`config.mk`:
```
export PLATFORM = ihp-sg13g2
export DESIGN_NAME = n1_pbus_arb
export DESIGN_NICKNAME = d
export VERILOG_FILES = /design/src/rtl/n1_pbus_arb.sv
export SDC_FILE = /design/constraint.sdc
export NUM_CORES = 1
export LEC_CHECK = 0
export BUFFER_PORTS_ARGS = -buffer_cell sg13g2_buf_2
export CORE_MARGIN = 20
export CORE_UTILIZATION = 34
export CTS_CLUSTER_DIAMETER = 50
export DETAILED_ROUTE_END_ITERATION = 16
export GPL_ROUTABILITY_DRIVEN = 0
export PLACE_DENSITY = 0.88
export SETUP_SLACK_MARGIN = 0.4
export SYNTH_ARGS = -nofsm -noshare
export SYNTH_HDL_FRONTEND = slang
export SYNTH_SLANG_ARGS = --single-unit
```
`constraint.sdc`:
```
create_clock -name clk_i -period 2.35 [get_ports clk_i]
set_input_delay 0.235 -clock clk_i [delete_from_list [all_inputs] [get_ports clk_i]]
set_output_delay 0.235 -clock clk_i [all_outputs]
set_load 0.02 [all_outputs]
```
`src/rtl/n1_pbus_arb.sv`:
```
// N1 program-bus arbiter: shares one pipelined Wishbone target between
// master 0 (CPU side) and master 1 (debug/loader) with round-robin grant,
// cycle lock and outstanding-request bookkeeping.
module n1_pbus_arb #(
   parameter int unsigned ADR_WIDTH   = 14,
   parameter int unsigned DAT_WIDTH   = 16,
   parameter int unsigned OUTST_WIDTH = 2
) (
   input  logic                   clk_i,
   input  logic                   async_rst_i,
   // master 0
   input  logic                   m0_cyc_i,
   input  logic                   m0_stb_i,
   input  logic                   m0_we_i,
   input  logic [ADR_WIDTH-1:0]   m0_adr_i,
   input  logic [DAT_WIDTH-1:0]   m0_dat_i,
   output logic                   m0_ack_o,
   output logic                   m0_err_o,
   output logic                   m0_stall_o,
   output logic [DAT_WIDTH-1:0]   m0_dat_o,
   // master 1
   input  logic                   m1_cyc_i,
   input  logic                   m1_stb_i,
   input  logic                   m1_we_i,
   input  logic [ADR_WIDTH-1:0]   m1_adr_i,
   input  logic [DAT_WIDTH-1:0]   m1_dat_i,
   output logic                   m1_ack_o,
   output logic                   m1_err_o,
   output logic                   m1_stall_o,
   output logic [DAT_WIDTH-1:0]   m1_dat_o,
   // target
   output logic                   s_cyc_o,
   output logic                   s_stb_o,
   output logic                   s_we_o,
   output logic [ADR_WIDTH-1:0]   s_adr_o,
   output logic [DAT_WIDTH-1:0]   s_dat_o,
   input  logic                   s_ack_i,
   input  logic                   s_err_i,
   input  logic                   s_stall_i,
   input  logic [DAT_WIDTH-1:0]   s_dat_i,
   // probes
   output logic [1:0]             prb_arb_state_o,
   output logic [OUTST_WIDTH-1:0] prb_arb_outst_o
);

   typedef enum logic [1:0] {
      ST_IDLE = 2'd0,
      ST_M0   = 2'd1,
      ST_M1   = 2'd2
   } arb_state_t;

   localparam logic [OUTST_WIDTH-1:0] OUTST_MAX = '1;
   localparam logic [OUTST_WIDTH-1:0] OUTST_ONE = OUTST_WIDTH'(1);

   arb_state_t             state;
   logic                   last;
   logic [OUTST_WIDTH-1:0] outst;

   logic own0_c;
   logic own1_c;
   logic sat_c;
   logic inc_c;
   logic dec_c;

   // Ownership, saturation and counter events derived from the registered grant
   assign own0_c = (state == ST_M0);
   assign own1_c = (state == ST_M1);
   assign sat_c  = (own0_c | own1_c) & (outst == OUTST_MAX);
   assign inc_c  = s_stb_o & ~s_stall_i;
   assign dec_c  = (s_ack_i | s_err_i) & (outst != '0);

   // Grant FSM with round-robin pick, cycle lock and outstanding counter
   always_ff @(posedge clk_i or negedge async_rst_i) begin
      if (!async_rst_i) begin
         state <= ST_IDLE;
         last  <= 1'b1;
         outst <= '0;
      end else begin
         case (state)
            ST_IDLE: begin
               if (m0_cyc_i && (!m1_cyc_i || last)) begin
                  state <= ST_M0;
               end else if (m1_cyc_i) begin
                  state <= ST_M1;
               end
            end
            ST_M0: begin
               if (!m0_cyc_i) begin
                  state <= m1_cyc_i ? ST_M1 : ST_IDLE;
                  last  <= 1'b0;
                  outst <= '0;
               end else if (inc_c != dec_c) begin
                  outst <= inc_c ? (outst + OUTST_ONE) : (outst - OUTST_ONE);
               end
            end
            ST_M1: begin
               if (!m1_cyc_i) begin
                  state <= m0_cyc_i ? ST_M0 : ST_IDLE;
                  last  <= 1'b1;
                  outst <= '0;
               end else if (inc_c != dec_c) begin
                  outst <= inc_c ? (outst + OUTST_ONE) : (outst - OUTST_ONE);
               end
            end
            default: begin
               state <= ST_IDLE;
               outst <= '0;
            end
         endcase
      end
   end

   // Owner's request is steered to the target; a saturated counter holds strobe off
   always_comb begin
      s_cyc_o = 1'b0;
      s_stb_o = 1'b0;
      s_we_o  = 1'b0;
      s_adr_o = '0;
      s_dat_o = '0;
      if (own0_c) begin
         s_cyc_o = m0_cyc_i;
         s_stb_o = m0_stb_i & ~sat_c;
         s_we_o  = m0_we_i;
         s_adr_o = m0_adr_i;
         s_dat_o = m0_dat_i;
      end else if (own1_c) begin
         s_cyc_o = m1_cyc_i;
         s_stb_o = m1_stb_i & ~sat_c;
         s_we_o  = m1_we_i;
         s_adr_o = m1_adr_i;
         s_dat_o = m1_dat_i;
      end
   end

   // Responses reach the owner only; everyone else is held off with stall
   assign m0_ack_o   = own0_c & s_ack_i;
   assign m0_err_o   = own0_c & s_err_i;
   assign m0_stall_o = ~own0_c | s_stall_i | sat_c;
   assign m0_dat_o   = own0_c ? s_dat_i : '0;

   assign m1_ack_o   = own1_c & s_ack_i;
   assign m1_err_o   = own1_c & s_err_i;
   assign m1_stall_o = ~own1_c | s_stall_i | sat_c;
   assign m1_dat_o   = own1_c ? s_dat_i : '0;

   assign prb_arb_state_o = 2'(state);
   assign prb_arb_outst_o = outst;

endmodule

```
`ihp-sg13g2_excerpts/config.mk`:
```
# From ihp-sg13g2/config.mk (excerpt)
# A value set with ?= is a default, which the design's own settings replace.
export DONT_USE_CELLS += \
sg13g2_lgcp_1 \
sg13g2_sighold \
sg13g2_slgcp_1 \
sg13g2_dfrbp_2
export IO_PLACER_V ?= Metal2
export IO_PLACER_H ?= Metal3
export CORE_MARGIN ?= 17.5
export PLACE_DENSITY ?= 0.65
export MIN_ROUTING_LAYER    ?= Metal2
export MAX_ROUTING_LAYER    ?= Metal5
```
`ihp-sg13g2_excerpts/tech.lef`:
```
# From ihp-sg13g2/lef/sg13g2_tech.lef (excerpt)
LAYER Metal1
  TYPE ROUTING ;
  DIRECTION HORIZONTAL ;
  PITCH 0.42 ;
  WIDTH 0.16 ;
END Metal1
LAYER Metal2
  TYPE ROUTING ;
  DIRECTION VERTICAL ;
  PITCH 0.48 ;
  WIDTH 0.20 ;
END Metal2
LAYER Metal3
  TYPE ROUTING ;
  DIRECTION HORIZONTAL ;
  PITCH 0.42 ;
  WIDTH 0.20 ;
END Metal3
LAYER Metal4
  TYPE ROUTING ;
  DIRECTION VERTICAL ;
  PITCH 0.48 ;
  WIDTH 0.20 ;
END Metal4
LAYER Metal5
  TYPE ROUTING ;
  DIRECTION HORIZONTAL ;
  PITCH 0.42 ;
  WIDTH 0.20 ;
END Metal5
# From ihp-sg13g2/lef/sg13g2_stdcell.lef (excerpt)
SITE CoreSite
  CLASS CORE ;
  SIZE 0.48 BY 3.78 ;
END CoreSite
```
`ihp-sg13g2_excerpts/setRC.tcl`:
```
# From ihp-sg13g2/setRC.tcl (excerpt)
# Resistance in kohm and capacitance in pF, per um of wire. Final timing uses extracted values instead.
set_layer_rc -layer Metal2 -resistance 2.53519E-03 -capacitance 1.69121E-04
set_layer_rc -layer Metal3 -resistance 1.54329E-03 -capacitance 1.82832E-04
set_layer_rc -layer Metal4 -resistance 6.31424E-04 -capacitance 1.66454E-04
set_layer_rc -layer Metal5 -resistance 6.84051E-04 -capacitance 8.57431E-05
set_wire_rc -signal -resistance 2.07259E-03 -capacitance 1.73072E-04
set_wire_rc -clock -resistance 2.48603E-03 -capacitance 1.44812E-04
```
`ihp-sg13g2_excerpts/cells.lib`:
```
/* An excerpt, not the whole library; the values are those that the flow read. Cells: for some kinds
   of gate, the type with the most instances after synthesis (run 1). Some cells of the worst setup
   path after synthesis (run 1) are included. Some of that path's arcs have their delay table, in
   full. Everything else is left out. */
/* ihp-sg13g2/lib/sg13g2_stdcell_typ_1p20V_25C.lib */
library (sg13g2_stdcell_typ_1p20V_25C) {
  delay_model : table_lookup;
  capacitive_load_unit (1,pf);
  leakage_power_unit : "1pW";
  time_unit : "1ns";
  voltage_unit : "1V";
  nom_temperature : 25;
  nom_voltage : 1.2;
  operating_conditions (sg13g2_stdcell_typ_1p20V_25C) {
    process : 1;
    temperature : 25;
    voltage : 1.2;
  }
  lu_table_template (TIMING_DELAY_7x7ds1) {
    variable_1 : input_net_transition;
    variable_2 : total_output_net_capacitance;
  }
  cell (sg13g2_a22oi_1) {
    area : 10.8486;
    cell_leakage_power : 138.865;
    pin (Y) {
      direction : "output";
      function : "!((A1*A2)+(B1*B2))";
    }
    pin (A1) {
      direction : "input";
      capacitance : 0.00310361;
      rise_capacitance : 0.00308057;
      fall_capacitance : 0.00312665;
    }
    pin (A2) {
      direction : "input";
      capacitance : 0.00309569;
      rise_capacitance : 0.00314706;
      fall_capacitance : 0.00304433;
    }
    pin (B1) {
      direction : "input";
      capacitance : 0.00303787;
      rise_capacitance : 0.00317505;
      fall_capacitance : 0.0029007;
    }
    pin (B2) {
      direction : "input";
      capacitance : 0.00301539;
      rise_capacitance : 0.00307879;
      fall_capacitance : 0.002952;
    }
  }
  cell (sg13g2_and2_1) {
    area : 9.072;
    cell_leakage_power : 137.61;
    pin (X) {
      direction : "output";
      function : "(A*B)";
      timing () {
        related_pin : "B";
        timing_sense : positive_unate;
        timing_type : combinational;
        cell_rise (TIMING_DELAY_7x7ds1) {
          index_1 ("0.0186, 0.0966, 0.174, 0.3294, 0.6408, 1.263, 2.5074");
          index_2 ("0.001, 0.0234, 0.039, 0.0648, 0.108, 0.18, 0.3");
          values ( \
            "0.0708644, 0.139707, 0.183297, 0.254913, 0.374553, 0.573992, 0.906072", \
            "0.101782, 0.171414, 0.21506, 0.286705, 0.406499, 0.60576, 0.938076", \
            "0.12286, 0.19369, 0.237393, 0.309169, 0.428788, 0.628273, 0.960245", \
            "0.153264, 0.226618, 0.270243, 0.341977, 0.461873, 0.661303, 0.993491", \
            "0.194895, 0.275986, 0.319144, 0.390797, 0.510158, 0.709518, 1.04161", \
            "0.249501, 0.343695, 0.388548, 0.460117, 0.57928, 0.778562, 1.11102", \
            "0.321032, 0.436225, 0.485923, 0.559083, 0.679413, 0.879465, 1.2122" \
          );
        }
      }
    }
    pin (A) {
      direction : "input";
      capacitance : 0.00254256;
      rise_capacitance : 0.00254437;
      fall_capacitance : 0.00254074;
    }
    pin (B) {
      direction : "input";
      capacitance : 0.00253612;
      rise_capacitance : 0.0025895;
      fall_capacitance : 0.00248274;
    }
  }
  cell (sg13g2_buf_1) {
    area : 7.2576;
    pin (X) {
      direction : "output";
      function : "A";
      timing () {
        related_pin : "A";
        timing_sense : positive_unate;
        timing_type : combinational;
        cell_rise (TIMING_DELAY_7x7ds1) {
          index_1 ("0.0186, 0.0966, 0.174, 0.3294, 0.6408, 1.263, 2.5074");
          index_2 ("0.001, 0.0234, 0.039, 0.0648, 0.108, 0.18, 0.3");
          values ( \
            "0.0497009, 0.115315, 0.158891, 0.230819, 0.350969, 0.551218, 0.884669", \
            "0.0829743, 0.149228, 0.192875, 0.26469, 0.385024, 0.585176, 0.91895", \
            "0.103788, 0.170779, 0.214343, 0.286279, 0.406452, 0.606907, 0.940268", \
            "0.132908, 0.202704, 0.246186, 0.317797, 0.437829, 0.63809, 0.971759", \
            "0.172056, 0.249008, 0.292117, 0.363637, 0.483223, 0.683356, 1.01661", \
            "0.224761, 0.315172, 0.358203, 0.429152, 0.5489, 0.747993, 1.08054", \
            "0.295565, 0.406667, 0.45348, 0.525325, 0.64542, 0.845755, 1.1786" \
          );
        }
      }
    }
    pin (A) {
      direction : "input";
      capacitance : 0.00226339;
      rise_capacitance : 0.00229273;
      fall_capacitance : 0.00223405;
    }
  }
  cell (sg13g2_inv_1) {
    area : 5.4432;
    cell_leakage_power : 63.0032;
    pin (Y) {
      direction : "output";
      function : "!(A)";
    }
    pin (A) {
      direction : "input";
      capacitance : 0.00286745;
      rise_capacitance : 0.0029192;
      fall_capacitance : 0.00281571;
    }
  }
}
```
# Yosys cells after proc, flatten, opt, wreduce, memory -nomap -nowiden
# Index checks and enable logic that the tools add are counted.
# totals
register_bits,5
latchBits,0
ram_bits,0
rom_bits,0
input_bits,87
output_inout_bits,75
wordCells,66
memories,0
# classes
n_addsub,2
mul,0
div_mod_pow,0
n_lt_le_gt_ge,0
n_eq_ne,7
n_shift,0
n_mux,27
bitwise_logic,19
n_reduce_logical,8
# op_table
operator,count
$mux 16,4
$mux 14,2
$mux 2,9
$pmux 2 s3,2
$and 1x1->1,9
$mux 1,9
$or 1x1->1,6
$reduce_and 3->1,2
$eq 2x2->1 const B,2
$ne 2x2->1 const B,2
$not 1->1,4
$reduce_bool 2->1,2
$ne 3x3->1 const B,1
$add 2x1->2 const B,1
$eq 2x1->1 const B,1
$logic_not 2->1,1
$pmux 1 s2,1
$sub 2x1->2 const B,1
$logic_and 1x1->1,1
$logic_not 1->1,1
$logic_or 1x1->1,1
$ne 1x1->1,1

# Logic depth before layout (Yosys ltp)
# Gate-level depths: netlist (run 1).
# depth
ltp_word,12
mapped_depth,6
ltp_nobuf,5

# Least setup slack after synthesis (run 1)
# No wires, ideal clock.
# synth_path
kind,reg2out
startpoint,register state[0] (netlist: prb_arb_state_o[0])
endpoint,output port m0_dat_o[10]
t_arrival_ns,0.828
required_time_ns,2.115
slack_ns,1.287
path_stages_with_launch,6
n_path_buf,2
path_cell_list,dfrbpq_1 > inv_1 > nor2_1 > buf_4 > buf_1 > and2_1
# synth_via
elab_chain_cells,2
# synth_rtl
item,line,source
"start, declared",55,arb_state_t state;
"start signal, assigned",89,state <= m1_cyc_i ? ST_M1 : ST_IDLE;
"start signal, assigned",98,state <= m0_cyc_i ? ST_M0 : ST_IDLE;
$eq 2x1->1,66,assign own0_c = (state == ST_M0);
$mux 16,139,assign m0_dat_o = own0_c ? s_dat_i : '0;
"end, declared",20,"output logic [DAT_WIDTH-1:0] m0_dat_o,"
# Every way passes these cells.

# Worst setup path after layout (run 1)
# layout_path
startpoint,register state[0] (netlist: prb_arb_state_o[0])
endpoint,output port s_dat_o[0]
# layout_via
elab_chain_cells,3
elab_cells_between_ends,4
classes_between,2 x eq/ne; 2 x mux
# layout_rtl
item,line,source
$eq 2x2->1,67,assign own1_c = (state == ST_M1);
$mux 16,126,end else if (own1_c) begin
$mux 16 (*),120,if (own0_c) begin
"end, declared",36,"output logic [DAT_WIDTH-1:0] s_dat_o,"
# Mark *: on every way between the ends. The rest lies on a longest branch, timed or not.

# The excerpt's cells in the synthesized netlist (run 1)
# synth_cells_by_type
cell_type,count,area_um2
and2_1,38,344.7
a22oi_1,35,379.7
inv_1,35,190.5
buf_1,2,14.5
types not in the excerpt (16),47,671.3
all cells,157,1600.8

# Worst setup path after synthesis (run 1), arc by arc
# No wires, ideal clock.
# synth_path_start
kind,reg2out
launch_clk_at_ns,0.0000
# synth_path_arcs
cell_type,pins,edge_in_out,in_slew_ns,fanout,output_load_pF,cell_delay_ns,t_out_ns
dfrbpq_1,CLK to Q,rise to rise,0.0000,8,0.0411,0.2615,0.2615
inv_1,A to Y,rise to fall,0.1739,3,0.0089,0.0861,0.3476
nor2_1,A to Y,fall to rise,0.0615,1,0.0039,0.0722,0.4198
buf_4,A to X,rise to rise,0.0708,6,0.0161,0.1113,0.5311
buf_1,A to X,rise to rise,0.0355,10,0.0262,0.1306,0.6616
and2_1,B to X,rise to rise,0.1151,1,0.0200,0.1661,0.8278
# synth_capture
t_arrival_ns,0.8278
required_time_ns,2.1150
slack_ns,1.2872

==> results.yml, run 1 <==
placement:
  port-buffer-count: 161
  place_area_mm2: 0.00305
  hpwlAfterDp_um: 7610
  dp.cells: 323
timing:
  hold_violations: 0
  drv_slew: 0
  fmax_ghz: 0.636
  slew_headroom: 0.876
  setup_tns_ps: 0
  setup_viol: 0
  fin_crit_ps: 1570
  tightestPinTransition_ps: 311
  skew_ps: 3.43
  drv_fanout: 0
  rsz0062_at_grt: "no"
  timing.final.crit_share: 0.669
setup_path:
  cp_slowest_stage_delay_ps: 250
  arrival_ps: 1340
  slowest_stage: "dfrbpq_1"
  crit_top_cell: "buf_1"
  crit_type: "flip-flop to output pin"
  cp_data_required_time_ps: 2120
  start_kind: "flip-flop"
  endpoint_kind: "output pin"
  critical_path.cell_chain: "inv_1 -> nor2_1 -> buf_1 -> buf_1 -> buf_1 -> a22oi_1 -> inv_1 -> buf_2"
  path_max_fanout: 8
power_and_ir_drop:
  p_switching_uw: 367
  internal-power_uw: 405
  swShare: 0.475
  total_power_uw: 772
  power_density_mw_per_mm2: 250
  ir_drop_mv: 2.58
  combPwrFrac: 0.746
  seqPwrFrac: 0.193
  p_leak_nw: 106
  clockPowerShare: 0.062
floorplan:
  num_io_pins: 162
  die_h_um: 109
  die_area_mm2: 0.0118
  rows: 17
  well_tap_count: 0
  coreArea_mm2: 0.00438
  start_util: 0.366
  fp.dieW_um: 109
logic_synthesis:
  ys_warn_count: 1
  ys_seq_elements: 5
  yosysSeqAreaShare: 0.153
  syn_nets: 244
  synth.avg_cell_area_um2: 10.2
  syn_area_mm2: 0.00160
  synthCells: 157
  synth_cell_types: 20
routing:
  drt-total-wl_um: 8310
  drc: 0
  ant_nets: 0
  drtIter0Drc: 90
  routedWlPerCell_um: 25.4
  vias_per_cell: 4.81
  via_count: 1573
  drtPass1Iterations: 4
final_layout:
  drive_gt1_frac: 0.514
  diodes: 0
  final_nets: 415
  syn2layout_area_growth_pct: 92.6
  finish.cell_count_without_fillers: 327
  fin_area_mm2: 0.00309
  n_fill_cell: 239
grt:
  grt_max_degree: 9
  grt_overflow: 0
  antenna_found_initial: 0
  grt_use_total: 0.0937
  grt_pass1_vias: 1519
  grt_pass1_wl_um: 11800
job:
  cap_viol_max_count: 0
cts:
  cts_made_buffers: 3
  htreeDepth: 1
  clk_pin_slew_worst_paths_ps: 40
  post_cts_resized: 0
  cts.sinks: 5
  clk_path_buf_depth: 2
  root_buffer: "buf_2"
  postCtsSetupRepairBufs: 0
  cts_tree: "built"
  hold_buffers: 0
  clkLatencyLatePin_ps: 140
outcome:
  run_status: "finished clean"
worst_hold_path:
  hold_path.class: "input pin to flip-flop"
==> path summary, 6_finish.rpt <==
kind	slack [ps]	cells past startpoint	startpoint	to
setup / recovery	780	8	prb_arb_state_o[0]	s_dat_o[0]
hold / removal	250	2	m0_cyc_i	prb_arb_state_o[0]
setup reg to reg	1260	6	prb_arb_state_o[1]	prb_arb_outst_o[1]
hold reg to reg	300	2	prb_arb_outst_o[0]	prb_arb_outst_o[0]
max in group asynchronous	2020	1	async_rst_i	last
min in group asynchronous	300	1	async_rst_i	prb_arb_outst_o[0]
==> cell families (layout without fill, tap and decap cells) <==
kind of cell           Yosys count  count (layout)  synth area share
AND/OR/NAND/NOR                 56              56             0.316
AO/OA/AOI/OAI                   48              48             0.324
buffers and inverters           48             218             0.206
flip-flops                       5               5             0.153
==> worst max-delay path: cells and delay by family (launching register included) <==
kind            cells  cell delay, ps
buf+inv             6             710
compound gates      1              80
flops               1             250
simple gates        1             160
==> registers in the layout, summed over array words and instances (netlist names) <==
signal and cells:
prb_arb_outst_o 2, last 1, prb_arb_state_o 2
==> power by group through the flow <==
| stage | Sequential (mW) | Clock (mW) | Combinational [mW] |
|---|---|---|---|
| after floorplan | 0.155 | 0 | 0.329 |
| after global placement | 0.149 | 0 | 0.567 |
| after detailed placement | 0.150 | 0 | 0.575 |
| after CTS | 0.149 | 0.0487 | 0.577 |
| after global routing | 0.151 | 0.0539 | 0.620 |
| final | 0.149 | 0.0477 | 0.576 |
==> layout by cell type (no fill, tap or decap), types with 3 or more instances in the layout <==
cell type	instances
a21o_1	3
a22oi_1	35
and2_1	38
buf_1	18
buf_2	164
dfrbpq_1	5
inv_1	36
nand2_1	6
nor2_1	4
o21ai_1	6
==> metrics by stage <==
stage	hold slack, ps	util	setup WS (ps)
5_1_grt	247	0.705	573
3_3_place_gp	289	0.697	992
3_5_place_dp	291	0.697	936
4_1_cts	246	0.705	770
2_1_floorplan	288	-	1290
6_report	250	0.705	777
==> cell usage after synthesis (all sizes together) <==
| master | number | area (um2) |
|---|---|---|
| and2 | 38 | 345 |
| a22oi | 35 | 380 |
| inv | 35 | 191 |
| buf | 13 | 140 |
| nand2 | 6 | 43.5 |
| o21ai | 6 | 54.4 |
| dfrbpq | 5 | 245 |
| nor2 | 5 | 39.9 |
| a21o | 3 | 38.1 |
| a21oi | 3 | 32.7 |
| nand3b | 2 | 25.4 |
| nor2b | 2 | 18.1 |
| or2 | 2 | 21.8 |
| a221oi | 1 | 14.5 |
| or3 | 1 | 12.7 |
==> cell type report <==
class,instances,area [um2],area share
clock buffers,3,27.2,0.00882
clock inverters,1,5.44,0.00176
flip-flops and latches,5,245,0.0794
repair buffers,179,1590,0.516
multi-input cells,104,1030,0.333
inverters,35,191,0.0617
==> metal layers <==
metal,global-route usage,up-vias,wire length (um)
Metal2,0.255,673,4740
Metal4,0,0,168
Metal5,0,-,0
Metal1,-,857,-
Metal3,0.136,43,3400
Power figures use the tool's default switching activity.
==> inputs of run 2 (changes only) <==
Settings changed: ABC_AREA from default to 1, PLACE_DENSITY 0.88 to 0.82.
Clock period 2.35 ns to 1.45 ns, I/O delays scaled along.
==> results.yml, run 2 <==
outcome:
  run_status: "finished clean"
power_and_ir_drop:
  ir_drop_mv: 12.3
  seqPwrFrac: 0.102
  clockPowerShare: 0.043
  combPwrFrac: 0.856
  internal-power_mw: 1.49
  power_density_mw_per_mm2: 654
  swShare: 0.451
  p_switching_mw: 1.22
  p_leak_nw: 104
  total_power_mw: 2.71
final_layout:
  diodes: 0
  n_fill_cell: 189
  layout_commonest_cell: "buf_2"
  fin_area_mm2: 0.00415
  multiInputGateArea_mm2: 0.00127
  final_nets: 492
  syn2layout_area_growth_pct: 126
  seq_area_um2: 249
  final_util: 0.836
  layout_common_cells: "buf_2 (157), inv_1 (56), nand2_1 (41)"
  drive_gt1_frac: 0.547
floorplan:
  num_io_pins: 162
  die_h_um: 113
  well_tap_count: 0
  die_area_mm2: 0.0129
  coreArea_mm2: 0.00496
  start_util: 0.370
  fp.dieW_um: 113
  rows: 18
logic_synthesis:
  synth_top_area_share: 0.202
  synth.most_common_cell: "inv_1"
  syn_area_mm2: 0.00183
  synth_top_cell_by_area: "nand2_1"
  synth.avg_cell_area_um2: 8.34
  synth_common_cells: "inv_1 (56), nand2_1 (51), nor2_1 (39), o21ai_1 (38), buf_1 (10)"
  synth_ff_type: "dfrbpq_1"
  ys_top_cells_by_area: "nand2_1 (20%), o21ai_1 (19%), inv_1 (17%)"
  synthCells: 220
  yosysSeqAreaShare: 0.134
  synth_cell_types: 15
  ys_warn_count: 1
  ys_seq_elements: 5
  syn_nets: 307
cts:
  cts_tree: "built"
  hold_buffers: 0
  root_buffer: "buf_4"
  htreeDepth: 1
  clk_pin_slew_worst_paths_ps: 30
  clk_path_buf_depth: 2
  cts_made_buffers: 3
  cts.sinks: 5
  clkLatencyLatePin_ps: 160
worst_hold_path:
  min-delay-start: "m0_cyc_i"
  hold_path.class: "input pin to flip-flop"
grt:
  metal4_usage: 0
  antenna_found_initial: 0
  grt_pass1_wl_um: 11800
  grt_max_degree: 9
  top_usage_layer: "Metal2"
  metal2_usage: 0.198
  grt_pass1_vias: 1662
  use_metal3: 0.153
  grt_use_total: 0.0867
  grt_overflow: 0
placement:
  hpwlAfterDp_um: 7610
  port-buffer-count: 161
  place_area_mm2: 0.00333
routing:
  drtIter0Drc: 65
  drc: 0
  ant_nets: 0
  vias_per_cell: 4.58
  drt-total-wl_um: 9390
  via_count: 1852
  routedWlPerCell_um: 23.2
  drtPass1Iterations: 4
setup_path:
  crit_type: "flip-flop to output pin"
  path_buf_inv: 4
  cp_data_required_time_ps: 1310
  path_max_fanout: 5
  critical_path.cell_chain: "inv_4 -> nand2_2 -> buf_8 -> buf_1 -> nor2_1 -> buf_2"
  r2r-start: "prb_arb_state_o[1]"
  endpoint_kind: "output pin"
  start_kind: "flip-flop"
  crit_family: "buffers and inverters"
  slowest_stage: "dfrbpq_2"
  startpoint: "prb_arb_state_o[0]"
  arrival_ps: 930
  cp_slowest_stage_delay_ps: 210
timing:
  hold_ws_ps: 162
  tightestPinTransition_ps: 187
  slew_headroom: 0.926
  skew_ps: 2.07
  fin_crit_ps: 1070
  hold_violations: 0
  setup_tns_ps: 0
  fmax_ghz: 0.931
  rsz0062_at_grt: "yes"
  setup_viol: 0
  drv_fanout: 0
  timing.final.crit_share: 0.741
  drv_slew: 0
job:
  cap_viol_max_count: 0
run 2: cells by family (layout without fill, tap and decap cells):
logic type	Yosys count	in the layout	synth area share
buffers and inverters	69	253	0.227
AOI/OAI and AO/OA	38	38	0.188
and+or+nand+nor	108	108	0.452
DFF	5	5	0.134
run 2: final cells by class:
class,instances,share of cell area
clock inverters,1,0.00131
multi-input cells,146,0.307
clock buffers,3,0.0105
inverters,58,0.0792
flip-flops and latches,5,0.0599
repair buffers,191,0.542
run 2: final timing paths:
check	to	slack, ps	depth (start not counted)
max	m1_dat_o[14]	380	6
min	last	160	2
max reg2reg	prb_arb_outst_o[0]	440	10
min reg2reg	last	300	2
max in group asynchronous	prb_arb_outst_o[1]	1230	1
min in group asynchronous	prb_arb_state_o[1]	200	1
run 2: metrics by stage:
step	setup WS [ps]	instances
after floorplan	429	220
after global placement	364	387
after detailed placement	334	387
after CTS	378	400
after global routing	315	404
final	376	404
run 2: per-layer routing:
metal	routed length [um]	vias up	share of wire
Metal5	0	-	0
Metal3	4480	40	0.48
Metal4	203	0	0.022
Metal1	-	1027	-
Metal2	4700	785	0.50
run 2: what timing repair did:
item,in CTS,in global routing
pin swaps,6,12
resized for setup,46,47
setup buffers,9,4
setup endpoints to repair,62,71
run 2: power by group through the flow:
| stage | clock network, mW | registers (mW) | logic (mW) |
|---|---|---|---|
| after floorplan | 0 | 0.292 | 0.862 |
| after global placement | 0 | 0.280 | 1.53 |
| after detailed placement | 0 | 0.280 | 1.54 |
| after CTS | 0.117 | 0.274 | 1.96 |
| after global routing | 0.125 | 0.280 | 2.44 |
| final | 0.116 | 0.276 | 2.32 |
==> inputs of run 3 (changes only) <==
Settings changed: ABC_AREA 1 to 0, CORE_UTILIZATION 34 to 32, PLACE_DENSITY 0.82 to 0.83.
Clock period 1.45 ns to 1 ns, I/O delays scaled along.
==> results.yml, run 3 <==
outcome:
  tool.error: "[ERROR DPL-0038] Utilization greater than 100%, impossible to legalize"
  failing_step: "clock tree synthesis (4_1_cts)"
  run_status: "aborted with a tool error"
floorplan:
  start_util: 0.334
  die_h_um: 111
  fp.dieW_um: 111
  num_io_pins: 162
  rows: 18
logic_synthesis:
  synth_cell_types: 20
  syn_area_mm2: 0.00160
  synth_top_cell_by_area: "a22oi_1"
  synthCells: 157
  ys_top_cells_by_area: "a22oi_1 (24%), and2_1 (22%), dfrbpq_1 (15%)"
  syn_nets: 244
  synth_ff_type: "dfrbpq_1"
  ys_warn_count: 1
  synth_top_area_share: 0.237
  ys_seq_elements: 5
  synth_common_cells: "and2_1 (38), a22oi_1 (35), inv_1 (35), buf_2 (8)"
  synth.most_common_cell: "and2_1"
  synth.avg_cell_area_um2: 10.2
  yosysSeqAreaShare: 0.153
cts:
  root_buffer: "buf_4"
  postCtsSetupRepairBufs: 12
  cts.sinks: 5
  post_cts_resized: 134
  clk_path_buf_depth: 2
  hold_buffers: 0
  htreeDepth: 1
  cts_made_buffers: 3
placement:
  hpwlAfterDp_um: 7570
  port-buffer-count: 161
run 3: cell types whose count changed after synthesis, sizes merged, moves of 2 or more:
| cell | before | now |
|---|---|---|
| nand2 | 56 | 6 |
| and2 | 1 | 38 |
| a22oi | 0 | 35 |
| nor2 | 39 | 5 |
| o21ai | 38 | 6 |
| inv | 58 | 35 |
| nand3 | 7 | 0 |
| a21o | 0 | 3 |
| a21oi | 0 | 3 |
| buf | 11 | 13 |
| nand3b | 0 | 2 |
| nand4 | 2 | 0 |
| or2 | 0 | 2 |
run 3: kinds of logic after synthesis:
logic type	Yosys count	synth area share
buffers and inverters	48	0.206
AOI/OAI and AO/OA	48	0.324
DFF	5	0.153
and+or+nand+nor	56	0.316
run 3: per-stage QoR:
step | setup WS [ps] | cell area (um2) | util | cells
floorplan | 126 | 1830 | - | 157
global placement | 2.79 | 3210 | 0.668 | 325
detailed placement | 5.26 | 3210 | 0.668 | 325
==> inputs of run 4 (changes only) <==
Settings changed: CORE_AREA from default to 20 20 111 114, CORE_MARGIN 20 to default, CORE_UTILIZATION 32 to default, CTS_CLUSTER_DIAMETER 50 to default, DIE_AREA from default to 0 0 131 134, PLACE_DENSITY 0.83 to default, PLACE_DENSITY_LB_ADDON from default to 0.15, SETUP_SLACK_MARGIN 0.4 to default.
==> results.yml, run 4 (synthesis results as in run 1) <==
outcome:
  run_status: "finished, violations left"
  violations: "negative setup slack"
final_layout:
  diodes: 0
  drive_gt1_frac: 0.572
  layout_common_cells: "buf_2 (137), and2_1 (38), buf_8 (37)"
  n_fill_cell: 522
  final_nets: 427
  syn2layout_area_growth_pct: 146
  layout_commonest_cell: "buf_2"
  finish.cell_count_without_fillers: 339
worst_hold_path:
  hold_path.class: "input pin to flip-flop"
  min-delay-start: "m0_cyc_i"
cts:
  clk_pin_slew_worst_paths_ps: 30
  clk_path_buf_depth: 2
  htreeDepth: 1
  clkLatencyLatePin_ps: 160
  cts.sinks: 5
  hold_buffers: 0
  cts_made_buffers: 3
  cts_tree: "built"
  root_buffer: "buf_4"
placement:
  dp.cells: 330
  port-buffer-count: 161
  place_ws_ps: -12.4
  hpwlAfterDp_um: 7960
grt:
  grt_use_total: 0.0666
  grt_pass1_wl_um: 12500
  antenna_found_initial: 0
  grt_max_degree: 9
  grt_overflow: 0
  grt_pass1_vias: 1658
timing:
  fin_crit_ps: 1020
  final.setup.worst_slack_ps: -24.1
  drv_slew: 0
  hold_violations: 0
  skew_ps: 2.83
  timing.final.crit_share: 1.02
  hold_ws_ps: 113
  drv_fanout: 0
  rsz0062_at_grt: "yes"
  slew_headroom: 0.927
  fmax_ghz: 0.976
  tightestPinTransition_ps: 182
  setup_viol: 27
  setup_tns_ps: -250
power_and_ir_drop:
  total_power_mw: 2.53
  ir_drop_mv: 4.18
  power_density_mw_per_mm2: 642
  p_leak_nw: 313
routing:
  routedWlPerCell_um: 28.3
  vias_per_cell: 4.90
  via_count: 1660
  drtPass1Iterations: 4
  drt-total-wl_um: 9590
  drc: 0
  ant_nets: 0
  drtIter0Drc: 43
floorplan:
  num_io_pins: 162
  die_area_mm2: 0.0176
  start_util: 0.195
  coreArea_mm2: 0.00823
  rows: 24
  fp.dieW_um: 131
  well_tap_count: 0
  die_h_um: 134
setup_path:
  crit_top_cell: "buf_8"
  critical_path.cell_chain: "inv_4 -> nor2_2 -> buf_8 -> buf_8 -> a22oi_1 -> inv_1 -> buf_8"
  r2r-start: "prb_arb_state_o[0]"
  path_buf_inv: 5
  crit_family: "buffers and inverters"
  endpoint_kind: "output pin"
  crit_type: "flip-flop to output pin"
  path_max_fanout: 8
  start_kind: "flip-flop"
  arrival_ps: 920
  startpoint: "prb_arb_state_o[1]"
  cp_data_required_time_ps: 900
  slowest_stage: "dfrbpq_2"
  cp_slowest_stage_delay_ps: 210
job:
  cap_viol_max_count: 0
run 4: report_power, final:
| part | switching [mW] | internal, mW |
|---|---|---|
| Sequential | 0.0302 | 0.328 |
| Clock | 0.0606 | 0.112 |
| Combinational | 0.908 | 1.09 |
| Total | 0.999 | 1.53 |
run 4: area by class of cell:
cell class              count  area [um2]  share of cell area
repair buffers            191        2400               0.610
multi-input cells         104        1040               0.264
clock buffers               3        43.5              0.0111
flip-flops and latches      5         249              0.0632
clock inverters             1        5.44             0.00138
inverters                  35         200              0.0507
run 4: per-layer routing:
layer	routed length [um]	global-route usage
Metal2	5550	0.172
Metal4	56	0
Metal5	0	0
Metal3	3980	0.104
run 4: worst reg2reg max path: stages (launching register included):
cell and delay, ps:
dfrbpq_2 200, buf_1 90, buf_1 90, nor2_1 70, or3_1 150, o21ai_1 80
a22oi_1 80, o21ai_1 90
run 4: what timing repair did:
item                                   4_1_cts  5_1_grt
setup buffers                                4        1
pin swaps                                   11       15
endpoints found under the hold margin        0        0
setup endpoints to repair                   67       63
resized for setup                           39       21
run 4: per-stage QoR:
step,util,area [um2]
final,0.478,3930
after global routing,0.478,3930
after global placement,0.392,3220
after CTS,0.444,3650
after floorplan,-,1600
after detailed placement,0.392,3220
run 4: worst paths after layout:
check / end / slack (ps) / cells past startpoint
worst max register to register: prb_arb_outst_o[0] / 10 / 7
worst min register to register: last / 320 / 2
worst min-delay path: prb_arb_state_o[0] / 110 / 2
worst max-delay path: s_adr_o[13] / -20 / 7
max in group asynchronous: prb_arb_outst_o[0] / 820 / 1
min in group asynchronous: prb_arb_state_o[1] / 150 / 1
